### src/rtl/flag_forward_unit.sv
// Flag pipe from EX to WB commit, with zero-latency forwarding into decode-stage
// branch evaluation and a saturating taken-branch counter.
module flag_forward_unit #(
    parameter int DEPTH = 2,
    parameter int CNT_W = 16
) (
    input  logic             clk,
    input  logic             rst,
    input  logic             stall,
    input  logic             flush,
    input  logic             ex_valid,
    input  logic             ex_set_flags,
    input  logic [1:0]       ex_flags,
    input  logic             br_valid,
    input  logic [2:0]       br_cond,
    output logic             br_taken,
    output logic [1:0]       flags_q,
    output logic [CNT_W-1:0] taken_cnt
);

    localparam logic [2:0] CC_AL = 3'd0, CC_EQ = 3'd1, CC_NE = 3'd2, CC_LT = 3'd3,
                           CC_GE = 3'd4, CC_LE = 3'd5, CC_GT = 3'd6;

    // Flags are {N,Z}: bit 1 = N, bit 0 = Z.
    function automatic logic cond_eval(input logic [2:0] cc, input logic [1:0] f);
        logic z;
        logic n;
        z = f[0];
        n = f[1];
        case (cc)
            CC_AL:   cond_eval = 1'b1;
            CC_EQ:   cond_eval = z;
            CC_NE:   cond_eval = !z;
            CC_LT:   cond_eval = n;
            CC_GE:   cond_eval = !n;
            CC_LE:   cond_eval = z | n;
            CC_GT:   cond_eval = !z & !n;
            default: cond_eval = 1'b0;
        endcase
    endfunction

    function automatic logic [CNT_W-1:0] sat_inc(input logic [CNT_W-1:0] c);
        sat_inc = (c == {CNT_W{1'b1}}) ? c : c + CNT_W'(1);
    endfunction

    logic [DEPTH-1:0] stage_v;
    logic [1:0]       stage_f [DEPTH];
    logic             ex_wr;
    logic [1:0]       eff_flags;
    logic             cnt_en;

    assign ex_wr = ex_valid & ex_set_flags;

    // Stage 0..DEPTH-1: in-flight writers, commit from the oldest entry.
    always_ff @(posedge clk or negedge rst) begin
        if (!rst) begin
            stage_v <= '0;
            flags_q <= 2'b00;
            for (int i = 0; i < DEPTH; i++) stage_f[i] <= 2'b00;
        end else if (flush) begin
            // The oldest writer predates the flushing branch, so it still retires.
            if (stage_v[DEPTH-1]) flags_q <= stage_f[DEPTH-1];
            stage_v <= '0;
        end else if (!stall) begin
            if (stage_v[DEPTH-1]) flags_q <= stage_f[DEPTH-1];
            stage_v[0] <= ex_wr;
            stage_f[0] <= ex_flags;
            for (int i = 1; i < DEPTH; i++) begin
                stage_v[i] <= stage_v[i-1];
                stage_f[i] <= stage_f[i-1];
            end
        end
    end

    // Youngest writer wins: EX, then lowest-index valid stage, then committed flags.
    always_comb begin
        eff_flags = flags_q;
        for (int i = DEPTH - 1; i >= 0; i--) begin
            if (stage_v[i]) eff_flags = stage_f[i];
        end
        if (ex_wr && !flush) eff_flags = ex_flags;
    end

    assign br_taken = br_valid & cond_eval(br_cond, eff_flags);
    assign cnt_en   = br_taken & !stall & !flush;

    always_ff @(posedge clk or negedge rst) begin
        if (!rst) begin
            taken_cnt <= '0;
        end else if (cnt_en) begin
            taken_cnt <= sat_inc(taken_cnt);
        end
    end

endmodule

### config.mk
export PLATFORM = asap7
export DESIGN_NAME = flag_forward_unit
export DESIGN_NICKNAME = d
export VERILOG_FILES = /design/src/rtl/flag_forward_unit.sv
export SDC_FILE = /design/constraint.sdc
export NUM_CORES = 1
export LEC_CHECK = 0
export BUFFER_PORTS_ARGS = -buffer_cell BUFx2_ASAP7_75t_R
export CELL_PAD_IN_SITES_DETAIL_PLACEMENT = 1
export CELL_PAD_IN_SITES_GLOBAL_PLACEMENT = 1
export CORE_ASPECT_RATIO = 1.1
export CORE_UTILIZATION = 48
export CORNER = BC
export DETAILED_ROUTE_END_ITERATION = 10
export HOLD_SLACK_MARGIN = 10.0
export PLACE_DENSITY_LB_ADDON = 0.1
export SETUP_SLACK_MARGIN = 10.0
export SYNTH_ARGS = -nofsm -noshare
export SYNTH_HDL_FRONTEND = slang
export SYNTH_SLANG_ARGS = --single-unit
### constraint.sdc
# times in ps, capacitances in fF
create_clock -name clk -period 410 [get_ports clk]
set_clock_uncertainty 5 [all_clocks]
set_input_delay 20.5 -clock clk [delete_from_list [all_inputs] [get_ports clk]]
set_output_delay 20.5 -clock clk [all_outputs]
set_load 1 [all_outputs]
---- Word-level counts from Yosys, hierarchy flattened ----
Index checks and enable logic that the tools add are counted.
word-level totals
  input bits .............................. 12
  register bits ........................... 24
cells by class
  reductions and logical operators ........ 8
  equality and inequality tests ........... 8
  mux-type cells .......................... 8
  bitwise operators ....................... 9
  $add $sub $neg .......................... 1
operator list
  kind                     count
  $add A16 B1 Y16 const B  1
  $eq A16 B16 Y1 const B   1
  $mux W2                  7
  $eq A3 B3 Y1 const B     3
  $pmux W1 S7              1
  $eq A3 B2 Y1 const B     2
  $and A1 B1 Y1            5
  $logic_not A1 Y1         4
  $reduce_and A2 Y1        2
  $eq A3 B1 Y1 const B     1
  $logic_not A3 Y1         1
  $not A1 Y1               3
  $ne A2 B1 Y1 const B     1
  $logic_and A1 B1 Y1      1
  $or A1 B1 Y1             1

---- Longest topological paths before layout ----
Gate-level depths: netlist of run 1.
  depth after elaboration ................. 10
  depth in mapped cells ................... 9
  gate-level depth less buffers ........... 7

---- Least setup slack after synthesis of run 1 ----
OpenSTA, ideal clock, no wires.
  kind .................................... flip-flop to flip-flop
  from .................................... reg taken_cnt[2]
  to ...................................... reg taken_cnt[10]
  arrival time ............................ 234.0 ps
  library setup time ...................... 15.3 ps
  clock period less this slack ............ 254.3 ps
  stages on the path, launching flop included .. 10
  slack ................................... 155.7 ps
  data required time ...................... 389.7 ps
  buffers on the path ..................... 2
  cells stage by stage .................... DFFASRHQNx1 > OR4x2 > OR4x1 > OR3x1 > OA21x2 > OA211x2 > BUFx6f > BUFx12f > NAND3x2 > XNOR2x1
between the ends
  word-level cells in the longest chain between the ends .. 3
  elaborated cells between the ends (all ways) .. 4
  those cells by class .................... add/sub: 1; eq/ne: 1; bitwise: 1; reduce/logical: 1
ends and longest elaborated chain
  what                                                                     line  source
  start, declared                                                          18    output logic [CNT_W-1:0] taken_cnt
  start signal, assigned                                                   91    taken_cnt <= sat_inc(taken_cnt);
  parallel branches: the longest is 3 deep, another holds $add A16 B1 Y16  n/a
Several ways; the timed one is not identified.
A chain may end at the register's enable or synchronous reset.

---- Worst setup path after layout of run 1 ----
  from .................................... reg taken_cnt[0]
  to ...................................... reg taken_cnt[8]
Same word-level chain as after synthesis.

==> metrics.md, run 1 <==
| Metric | Value |
|---|---|
| Total Routing Usage GR | 0.0746 |
| Clock slew at reported path FFs | 32 ps |
| Reg2reg setup slack | 134 ps |
| Final setup fails | 0 |
| TNS Setup | 0 ps |
| Critical Path Start Type | flop |
| Cell count along the critical path | 7 |
| Initial Util | 0.496 |
| 1st-iter DRT viols | 46 |
| ANT cells | 0 |
| Worst vdd ir | 0.00222 V |
| Distinct cells, synth | 33 |
| Seq/Total Area, Yosys | 0.434 |
| Final Max Tran Viols | 0 |
| Pwr dens | slightly below 10000 nW/µm² |
| Vias in the first global route | between 1500 and 2000 |
| CP max stage cell | DFFASRHQNx1 |
| Mapped Area | 21.0 µm² |
| Register area | around 9.1 µm² |
| Crit Path Category | flop to flop |
| Via count | 1469 |
| Final instance area | 26.1 µm² |
| RR Startpoint | taken_cnt[0] |
| Htree depth | 1 |
| Async S/R FF share, synth | 1.00 |
| WP buf/inv | 0 |
| Worst reg2reg path depth | 7 |
| Area of the multi-input gates | 9.91 µm² |
| DRT M2 WL | 136 µm |
| Worst slew margin | 0.732 |
| Die height | 8.93 µm |
| M3 wire length | roughly 240 µm |
| Post-synthesis cell count | 141 |
| CORE AREA | approximately 42 µm² |
| Hold Path Sink | stage_f[2] |
| Drt pass-1 iters | 4 |
| FF-to-FF End | taken_cnt[8] |
| Setup WS pre-CTS | between 100 and 150 ps |
| DIE WIDTH | around 8.3 µm |
| Io pins | 31 |
| Count of buffers from port buffering | 30 |
| Layout area overhead | 24.4% |
| Pleak | ~13 nW |
| Crit-path leading delay family | simple AND/OR/NAND/NOR gates |
| Root buf cell | BUFx2 |
| RSZ-0062 raised after global routing | no |
| Critical Path RT | 430 ps |
| Cts bufs inserted | 3 |
| Pin count of the biggest net entering global routing | 25 |
| Max cap viols | 0 |
| Synthesis Warnings | 1 |
| Tmin final | 276 ps |
| CP cell instances | OR4x2 -> OR4x1 -> OR3x1 -> OA21x2 -> OA211x2 -> AND4x2 -> XNOR2x2 |
| Max FO, Critical Path | 16 |
| Placed Area | 25.0 µm² |
| Fraction of layout cells with a size suffix above 1 | 0.402 |
| Final Hold Fails | 0 |
| Period utilization | 0.672 |
| Detailed-route vias per instance | 5.78 |
| Final ANT Viol Nets | 0 |
| CTS tree | done |
| Top-count cell post-synth | INVx1 |
| Wire per inst | between 1.5 and 2 µm |
| Residual DRC | 0 |
| Avg Cell Area, Syn | 0.149 µm² |
| Routed length on M4 | ~30 µm |
| Setup Fix Bufs, Post-CTS | 0 |
| Detail Placement HPWL | approximately 320 µm |
| Synth Flop Type | DFFASRHQNx1 |
| Max stage delay on crit path | 55 ps |
| Worst skew pair latency | between 30 and 40 ps |
| FMAX | 3.63 GHz |
| Synth cell count leaders | 28 x INVx1, 24 x DFFASRHQNx1, 9 x NOR2x1, 8 x AND2x2 |
| Clk sink count | 24 |
| Net count, final | ~220 |
| Fillers | 329 |
| Top post-synthesis cells by area | DFFASRHQNx1 43%, INVx1 5.8%, XNOR2x2 5.4%, NOR2x1 3.8%, AND2x2 3.3% |
| Max Root-Sink Buffers | 2 |
| Largest area contributor in the netlist | DFFASRHQNx1 |
| RD Place Congestion | 0.498 |
| Status | finished clean |
| First-pass GRT wire length | 689 µm |
| Grt ovf | 0 |
| # rows | 25 |
| Post-Route WL | 418 µm |
| Final worst slack | about 130 ps |
| Crit path arrival time | 295 ps |
| Hold Path Origin | ex_flags[0] |
| CP Capture Type | flop |
| Yosys reg bits | 24 |
| WHS Path Cells | 4 |
| Top cell type's share of synthesized area | 0.434 |
| Die area | roughly 74 µm² |
| Slew @ Worst Pin | between 80 and 90 ps |
| Hold crit path type | input pin to flop |
## sequential cells by signal (all words and copies together) (netlist names)
name / flops
taken_cnt: 16
flags_q: 2
stage_v: 2
stage_f: 4
## cell usage in the layout (no fill, tap or decap), drive strengths merged
cell type / netlist / layout
AND2: 8 / 8
AND3: 5 / 5
AND4: 5 / 5
AO21: 7 / 7
AO211: 2 / 2
AO22: 1 / 1
AO221: 3 / 3
AO222: 1 / 1
AO32: 1 / 1
AOI21: 5 / 5
AOI211: 3 / 3
AOI221: 1 / 1
BUF: 4 / 43
DFFASRHQN: 24 / 24
INV: 30 / 31
NAND2: 3 / 3
NAND3: 1 / 1
NOR2: 9 / 9
OA21: 6 / 6
OA211: 2 / 2
OA22: 2 / 2
OR3: 2 / 2
OR4: 4 / 4
TIEHI: 1 / 24
XNOR2: 11 / 11
## worst max-delay path by stage
| stage | startpoint | end | slack [ps] |
|---|---|---|---|
| after floorplan | taken_cnt[2] | taken_cnt[10] | 156 |
| after global placement | taken_cnt[2] | taken_cnt[5] | 146 |
| after detailed placement | taken_cnt[2] | taken_cnt[5] | 142 |
| after CTS | taken_cnt[0] | taken_cnt[14] | 138 |
| after global routing | taken_cnt[0] | taken_cnt[10] | 129 |
| final | taken_cnt[0] | taken_cnt[8] | 134 |
## timing repair
action / in CTS / in global routing
endpoints found under the setup margin: 0 / 0
hold buffers: 10 / 0
hold endpoints to repair: 30 / 0
gates resized for setup: 0 / 0
## report_power, final
group / internal, mW / leakage, nW / switching (mW)
clock network: 0.0115 / 0.179 / 0.0284
registers: 0.0967 / 2.83 / 0.0175
logic: 0.0481 / 9.77 / 0.0486
total: 0.156 / 12.8 / 0.0944
## routing by layer
layer	share of wire	GRT usage	vias to the layer above
M1	-	-	564
M2	0.33	0.136	822
M3	0.57	0.174	62
M4	0.072	0.0249	21
M5	0.033	0.0250	0
M6	0	0	0
M7	0	0	-
## final cells by class
cell class,instances,share of cell area
clock inverters,1,0.00280
multi-input cells,82,0.380
flip-flops and latches,24,0.349
repair buffers,40,0.112
inverters,30,0.0515
tie cells,24,0.0403
well taps,50,0.0559
clock buffers,3,0.00839
## logic make-up after synthesis
family,after synthesis,synth area share
other,1,0.00209
buffers and inverters,34,0.0905
flip-flops,24,0.434
AO/OA/AOI/OAI,34,0.209
AND/OR/NAND/NOR,37,0.177
XOR/XNOR,11,0.0870
## worst min-delay path: stages
cell	delay, ps
BUFx2	10
BUFx2	13
BUFx2	13
AO21x1	14
## metrics by stage
step	total power, mW	hold slack (ps)	utilization	cells
finish	0.251	14.5	0.617	254
global route	0.259	13.1	0.617	254
CTS	0.252	12.6	0.617	254
detailed placement	0.211	29.2	0.592	240
global placement	0.208	28.2	0.592	240
floorplan	0.183	-1.40	-	164
Note: power is estimated with default switching activity, not from simulation.
==> inputs of run 2 (changes only) <==
--- a/config.mk
+++ b/config.mk
@@ -9,7 +9,7 @@
 export CELL_PAD_IN_SITES_DETAIL_PLACEMENT = 1
 export CELL_PAD_IN_SITES_GLOBAL_PLACEMENT = 1
 export CORE_ASPECT_RATIO = 1.1
-export CORE_UTILIZATION = 48
+export CORE_UTILIZATION = 40
 export CORNER = BC
 export DETAILED_ROUTE_END_ITERATION = 10
 export HOLD_SLACK_MARGIN = 10.0
==> constraint.sdc (replaced) <==
# times in ps, capacitances in fF
create_clock -name clk -period 241 [get_ports clk]
set_clock_uncertainty 5 [all_clocks]
set_input_delay 12.05 -clock clk [delete_from_list [all_inputs] [get_ports clk]]
set_output_delay 12.05 -clock clk [all_outputs]
set_load 1 [all_outputs]
==> run 2 against run 1 <==
The run now ends with setup timing unresolved; maximum frequency increased by 9.3%; final cell count rose by 15%; worst setup slack worse by 150 ps; sequential share of layout area shrank 3.8 points; design area is 12% higher; hold slack lost 4.1 ps; utilization is 3.1 points lower; clock power up 54%; critical path type unchanged; largest cell class unchanged; highest routed layer unchanged.
==> metrics.md, run 2 (synthesized netlist as in run 1, its figures left out) <==
| Metric | Value |
|---|---|
| Status | finished, violations left |
| Failing checks | setup timing |
| Worst vdd ir | 0.00343 V |
| Die height | 9.59 µm |
| Die area | 85.4 µm² |
| FMAX | between 3 and 4 GHz |
| Final Max Tran Viols | 0 |
| Crit Path Category | flop to flop |
| Crit path arrival time | about 270 ps |
| ANT cells | 0 |
| Slew @ Worst Pin | 83.0 ps |
| Most frequent cells in the layout | 47 x BUFx2, 27 x INVx1, 26 x BUFx3 |
| # rows | 27 |
| Pleak | between 15 and 20 nW |
| Drt pass-1 iters | 2 |
| Layout area overhead | 39.8% |
| Max cap viols | 0 |
| Hold crit path type | input pin to async pin |
| RD Place Congestion | ~0.56 |
| Final Hold Fails | 0 |
| Max FO, Critical Path | 8 |
| Worst slew margin | 0.741 |
| Final worst slack | -11.1 ps |
| First-pass GRT wire length | 774 µm |
| Pin count of the biggest net entering global routing | 25 |
| Initial Util | 0.419 |
| Commonest non-fill, non-tap cell in the layout | BUFx2 |
| Critical Path RT | 260 ps |
| Htree depth | 1 |
| Residual DRC | 0 |
| Final core utilization | 0.586 |
| Cts bufs inserted | 3 |
| Grt ovf | 0 |
| Count of buffers from port buffering | 30 |
| Max reg flops | 16 |
| Total Routing Usage GR | 0.0718 |
| Tmin final | 252 ps |
| DIE WIDTH | 8.90 µm |
| Vias in the first global route | approximately 1700 |
| Placed Area | 27.0 µm² |
| Max Root-Sink Buffers | 2 |
| Final setup fails | 14 |
| Wire per inst | between 1.5 and 2 µm |
| Pwr dens | 16100 nW/µm² |
| Final instance area | 29.3 µm² |
| 1st-iter DRT viols | 22 |
| Clk sink count | 24 |
| Final ANT Viol Nets | 0 |
| Detail Placement HPWL | 354 µm |
| Largest regs | taken_cnt (16), stage_f (4) |
| Area of the multi-input gates | 9.93 µm² |
| CP Capture Type | flop |
| Register area | 9.10 µm² |
| Via count | ~1600 |
| Root buf cell | BUFx2 |
| Io pins | 31 |
| Worst skew pair latency | 36 ps |
| Largest register by flop count | taken_cnt |
| Clock slew at reported path FFs | about 29 ps |
| Period utilization | 1.05 |
| Critical Path Start Type | flop |
| CORE AREA | between 40 and 50 µm² |
| Net count, final | 251 |
| RSZ-0062 raised after global routing | yes |
| CTS tree | done |
| Fraction of layout cells with a size suffix above 1 | 0.494 |
| Detailed-route vias per instance | 5.49 |
| Fillers | 408 |
| Post-Route WL | 467 µm |
run 2: per-stage QoR:
step	power, mW	std cells	setup WS, ps	setup TNS, ps	hold WS, ps
floorplan	0.310	164	-7.29	-37.7	-9.85
global placement	0.390	265	-10.4	-61.9	20.7
detailed placement	0.395	265	-13.4	-89.0	21.5
CTS	0.474	291	-12.7	-116	10.5
global route	0.491	291	-15.9	-163	10.2
finish	0.472	291	-11.1	-76.6	10.4
run 2: critical path, stage by stage (launching register included):
cell and delay (ps):
DFFASRHQNx1 48, OR4x1 32, OR4x1 27, OR3x1 22
OA21x2 18, OA211x2 35, BUFx3 19, AND4x2 13
XNOR2x2 19
run 2: worst paths after layout:
| path | to | start | slack, ps | cells past startpoint |
|---|---|---|---|---|
| max in group asynchronous | taken_cnt[11] | rst | 198 | 4 |
| worst min-delay path | taken_cnt[2] | rst | 10 | 4 |
| worst max register to register | taken_cnt[3] | taken_cnt[12] | -11 | 8 |
| min in group clk | stage_f[1] | flush | 12 | 4 |
| worst max-delay path | taken_cnt[3] | taken_cnt[12] | -11 | 8 |
| worst min register to register | taken_cnt[13] | taken_cnt[13] | 40 | 1 |
run 2: cell type report:
class | instances | area share
Timing Repair Buffer | 74 | 0.207
Inverter | 30 | 0.0463
Multi-Input combinational cell | 82 | 0.339
Clock buffer | 3 | 0.00747
Sequential cell | 24 | 0.311
Tap cell | 54 | 0.0538
Tie cell | 24 | 0.0358
run 2: timing repair:
action | in CTS | in global routing
setup buffers | 9 | 0
cloned | 0 | 0
hold buffers | 14 | 0
endpoints found under the hold margin | 32 | 0
setup endpoints to repair | 15 | 17
pin swaps | 9 | 4
resized for setup | 6 | 1
run 2: layer usage:
| metal | wire [µm] | share of wire | track usage | up-vias |
|---|---|---|---|---|
| M7 | 0 | 0 | 0 | - |
| M6 | 0 | 0 | 0 | 0 |
| M5 | 18 | 0.039 | 0.0212 | 0 |
| M4 | 29 | 0.062 | 0.0220 | 21 |
| M3 | 249 | 0.53 | 0.165 | 67 |
| M2 | 169 | 0.36 | 0.139 | 879 |
| M1 | - | - | - | 631 |
run 2: report_power, final:
part | internal [mW] | switching (mW)
registers | 0.164 | 0.0176
logic | 0.125 | 0.104
clock network | 0.0172 | 0.0441
==> inputs of run 3 (changes only) <==
--- a/config.mk
+++ b/config.mk
@@ -13,6 +13,7 @@
 export CORNER = BC
 export DETAILED_ROUTE_END_ITERATION = 10
 export HOLD_SLACK_MARGIN = 10.0
+export MAX_ROUTING_LAYER = M5
 export PLACE_DENSITY_LB_ADDON = 0.1
 export SETUP_SLACK_MARGIN = 10.0
 export SYNTH_ARGS = -nofsm -noshare
==> run 3 against run 2 <==
The run still ends with setup timing unresolved; worst setup slack better by 5.0 ps; sequential share of layout area is 0.41 points higher; utilization down 0.76 points; routed wire length is 0.86% higher; sequential cell count did not move; clock power about the same; die area unchanged; first-iteration DRC count increased by 27%; non-clock buffer count is 3 lower; register-to-register slack improved by 5 ps; hold slack got worse by 0.21 ps; critical path type unchanged; largest power group unchanged.
==> metrics.md, run 3 (synthesized netlist as in run 1, its figures left out) <==
| Metric | Value |
|---|---|
| Placed instance count | 265 |
| Worst reg2reg path depth | 7 |
| Clk sink count | 24 |
| M3 wire length | around 240 µm |
| Worst skew pair latency | ~37 ps |
| DRT M2 WL | 183 µm |
| Max FO, Critical Path | 7 |
| Commonest non-fill, non-tap cell in the layout | BUFx2 |
| Residual DRC | 0 |
| Status | finished, violations left |
| Via count | 1613 |
| Reg2reg setup slack | -6 ps |
| WHS Path Cells | 4 |
| Fillers | slightly below 400 |
| Clock slew at reported path FFs | 30 ps |
| Wire per inst | 1.63 µm |
| Slew @ Worst Pin | 80.1 ps |
| CP Capture Type | flop |
| CTS tree | done |
| Count of buffers from port buffering | 30 |
| Max reg flops | 16 |
| Pleak | 15.6 nW |
| Post-Route WL | 471 µm |
| Io pins | 31 |
| Crit Path Category | flop to flop |
| Pin count of the biggest net entering global routing | 25 |
| Critical Path RT | about 260 ps |
| Period utilization | 1.03 |
| Fraction of layout cells with a size suffix above 1 | 0.489 |
| Layout area overhead | 38.0% |
| Failing checks | setup timing |
| Final Hold Fails | 0 |
| FMAX | between 4 and 5 GHz |
| Final worst slack | -6.18 ps |
| RSZ-0062 raised after global routing | yes |
| Vias in the first global route | 1648 |
| Die area | 85.4 µm² |
| Largest regs | taken_cnt (16), stage_f (4) |
| Die height | 9.59 µm |
| Max Root-Sink Buffers | 2 |
| 1st-iter DRT viols | 28 |
| Drt pass-1 iters | 2 |
| Grt ovf | 0 |
| Worst vdd ir | 0.00346 V |
| Root buf cell | BUFx2 |
| TNS Setup | -29.7 ps |
| Total Routing Usage GR | 0.0947 |
| Detail Placement HPWL | 350 µm |
| Largest register by flop count | taken_cnt |
| First-pass GRT wire length | 784 µm |
| # rows | 27 |
| Final ANT Viol Nets | 0 |
| ANT cells | 0 |
| Crit path arrival time | 266 ps |
| Final hold slack | 10.2 ps |
| Net count, final | between 200 and 250 |
| Critical Path Start Type | flop |
| Hold crit path type | input pin to flop |
| Initial Util | 0.419 |
| Final core utilization | 0.578 |
| Most frequent cells in the layout | 47 x BUFx2, 27 x INVx1, 27 x BUFx3 |
| DIE WIDTH | ~8.9 µm |
| Cts bufs inserted | 3 |
| Area of the multi-input gates | 10.0 µm² |
| Htree depth | 1 |
| Detailed-route vias per instance | 5.58 |
| Routed length on M4 | 27 µm |
| Max cap viols | 0 |
| RD Place Congestion | 0.636 |
| Worst slew margin | 0.750 |
| Non-Filler Instances | roughly 290 |
| Pwr dens | 16100 nW/µm² |
| CORE AREA | 50.0 µm² |
| Final Max Tran Viols | 0 |
| Register area | 9.10 µm² |
| Tmin final | 247 ps |
| Final setup fails | 8 |
[run 3: worst max-delay path: stages, from the launching register on]
cell	delay, ps
DFFASRHQNx1	49
OR4x2	32
OR4x1	27
OR3x1	22
OA21x2	19
OA211x2	36
AND3x1	21
XNOR2x2	22
[run 3: layer usage]
metal / up-vias / GRT usage / part of all wire
M6: 0 / - / 0
M2: 896 / 0.157 / 0.39
M5: 0 / 0.0196 / 0.034
M7: - / - / 0
M4: 19 / 0.0176 / 0.057
M3: 68 / 0.157 / 0.52
M1: 630 / - / -
[run 3: layout make-up]
class	count	share of cell area
inverters	30	0.0469
clock buffers	3	0.00756
well taps	54	0.0545
flip-flops and latches	24	0.315
multi-input cells	83	0.347
tie cells	24	0.0363
repair buffers	71	0.193
[run 3: metrics by stage]
step / worst slack [ps] / instance area [µm²] / power [mW]
2_1_floorplan: -7.29 / 22.0 / 0.310
3_3_place_gp: -10.5 / 27.0 / 0.390
3_5_place_dp: -13.7 / 27.0 / 0.395
4_1_cts: -4.37 / 28.9 / 0.469
5_1_grt: -10.5 / 28.9 / 0.484
6_report: -6.18 / 28.9 / 0.466
[run 3: path summary, 6_finish.rpt]
path	start	end
worst max-delay path	taken_cnt[2]	taken_cnt[7]
worst min-delay path	stall	stage_v[0]
worst max register to register	taken_cnt[2]	taken_cnt[7]
worst min register to register	taken_cnt[13]	taken_cnt[13]
max in group asynchronous	rst	taken_cnt[13]
min in group asynchronous	rst	taken_cnt[2]
[run 3: report_power, final]
group | internal [mW] | switching, mW
Combinational | 0.119 | 0.103
Clock | 0.0172 | 0.0445
Sequential | 0.164 | 0.0180
[run 3: what timing repair did]
action                                  4_1_cts  5_1_grt
resized for setup                             2        0
cloned                                        1        0
setup buffers                                 6        0
hold endpoints to repair                     32        0
pin swaps                                     7        1
endpoints found under the setup margin       15       17
hold buffers                                 14        0
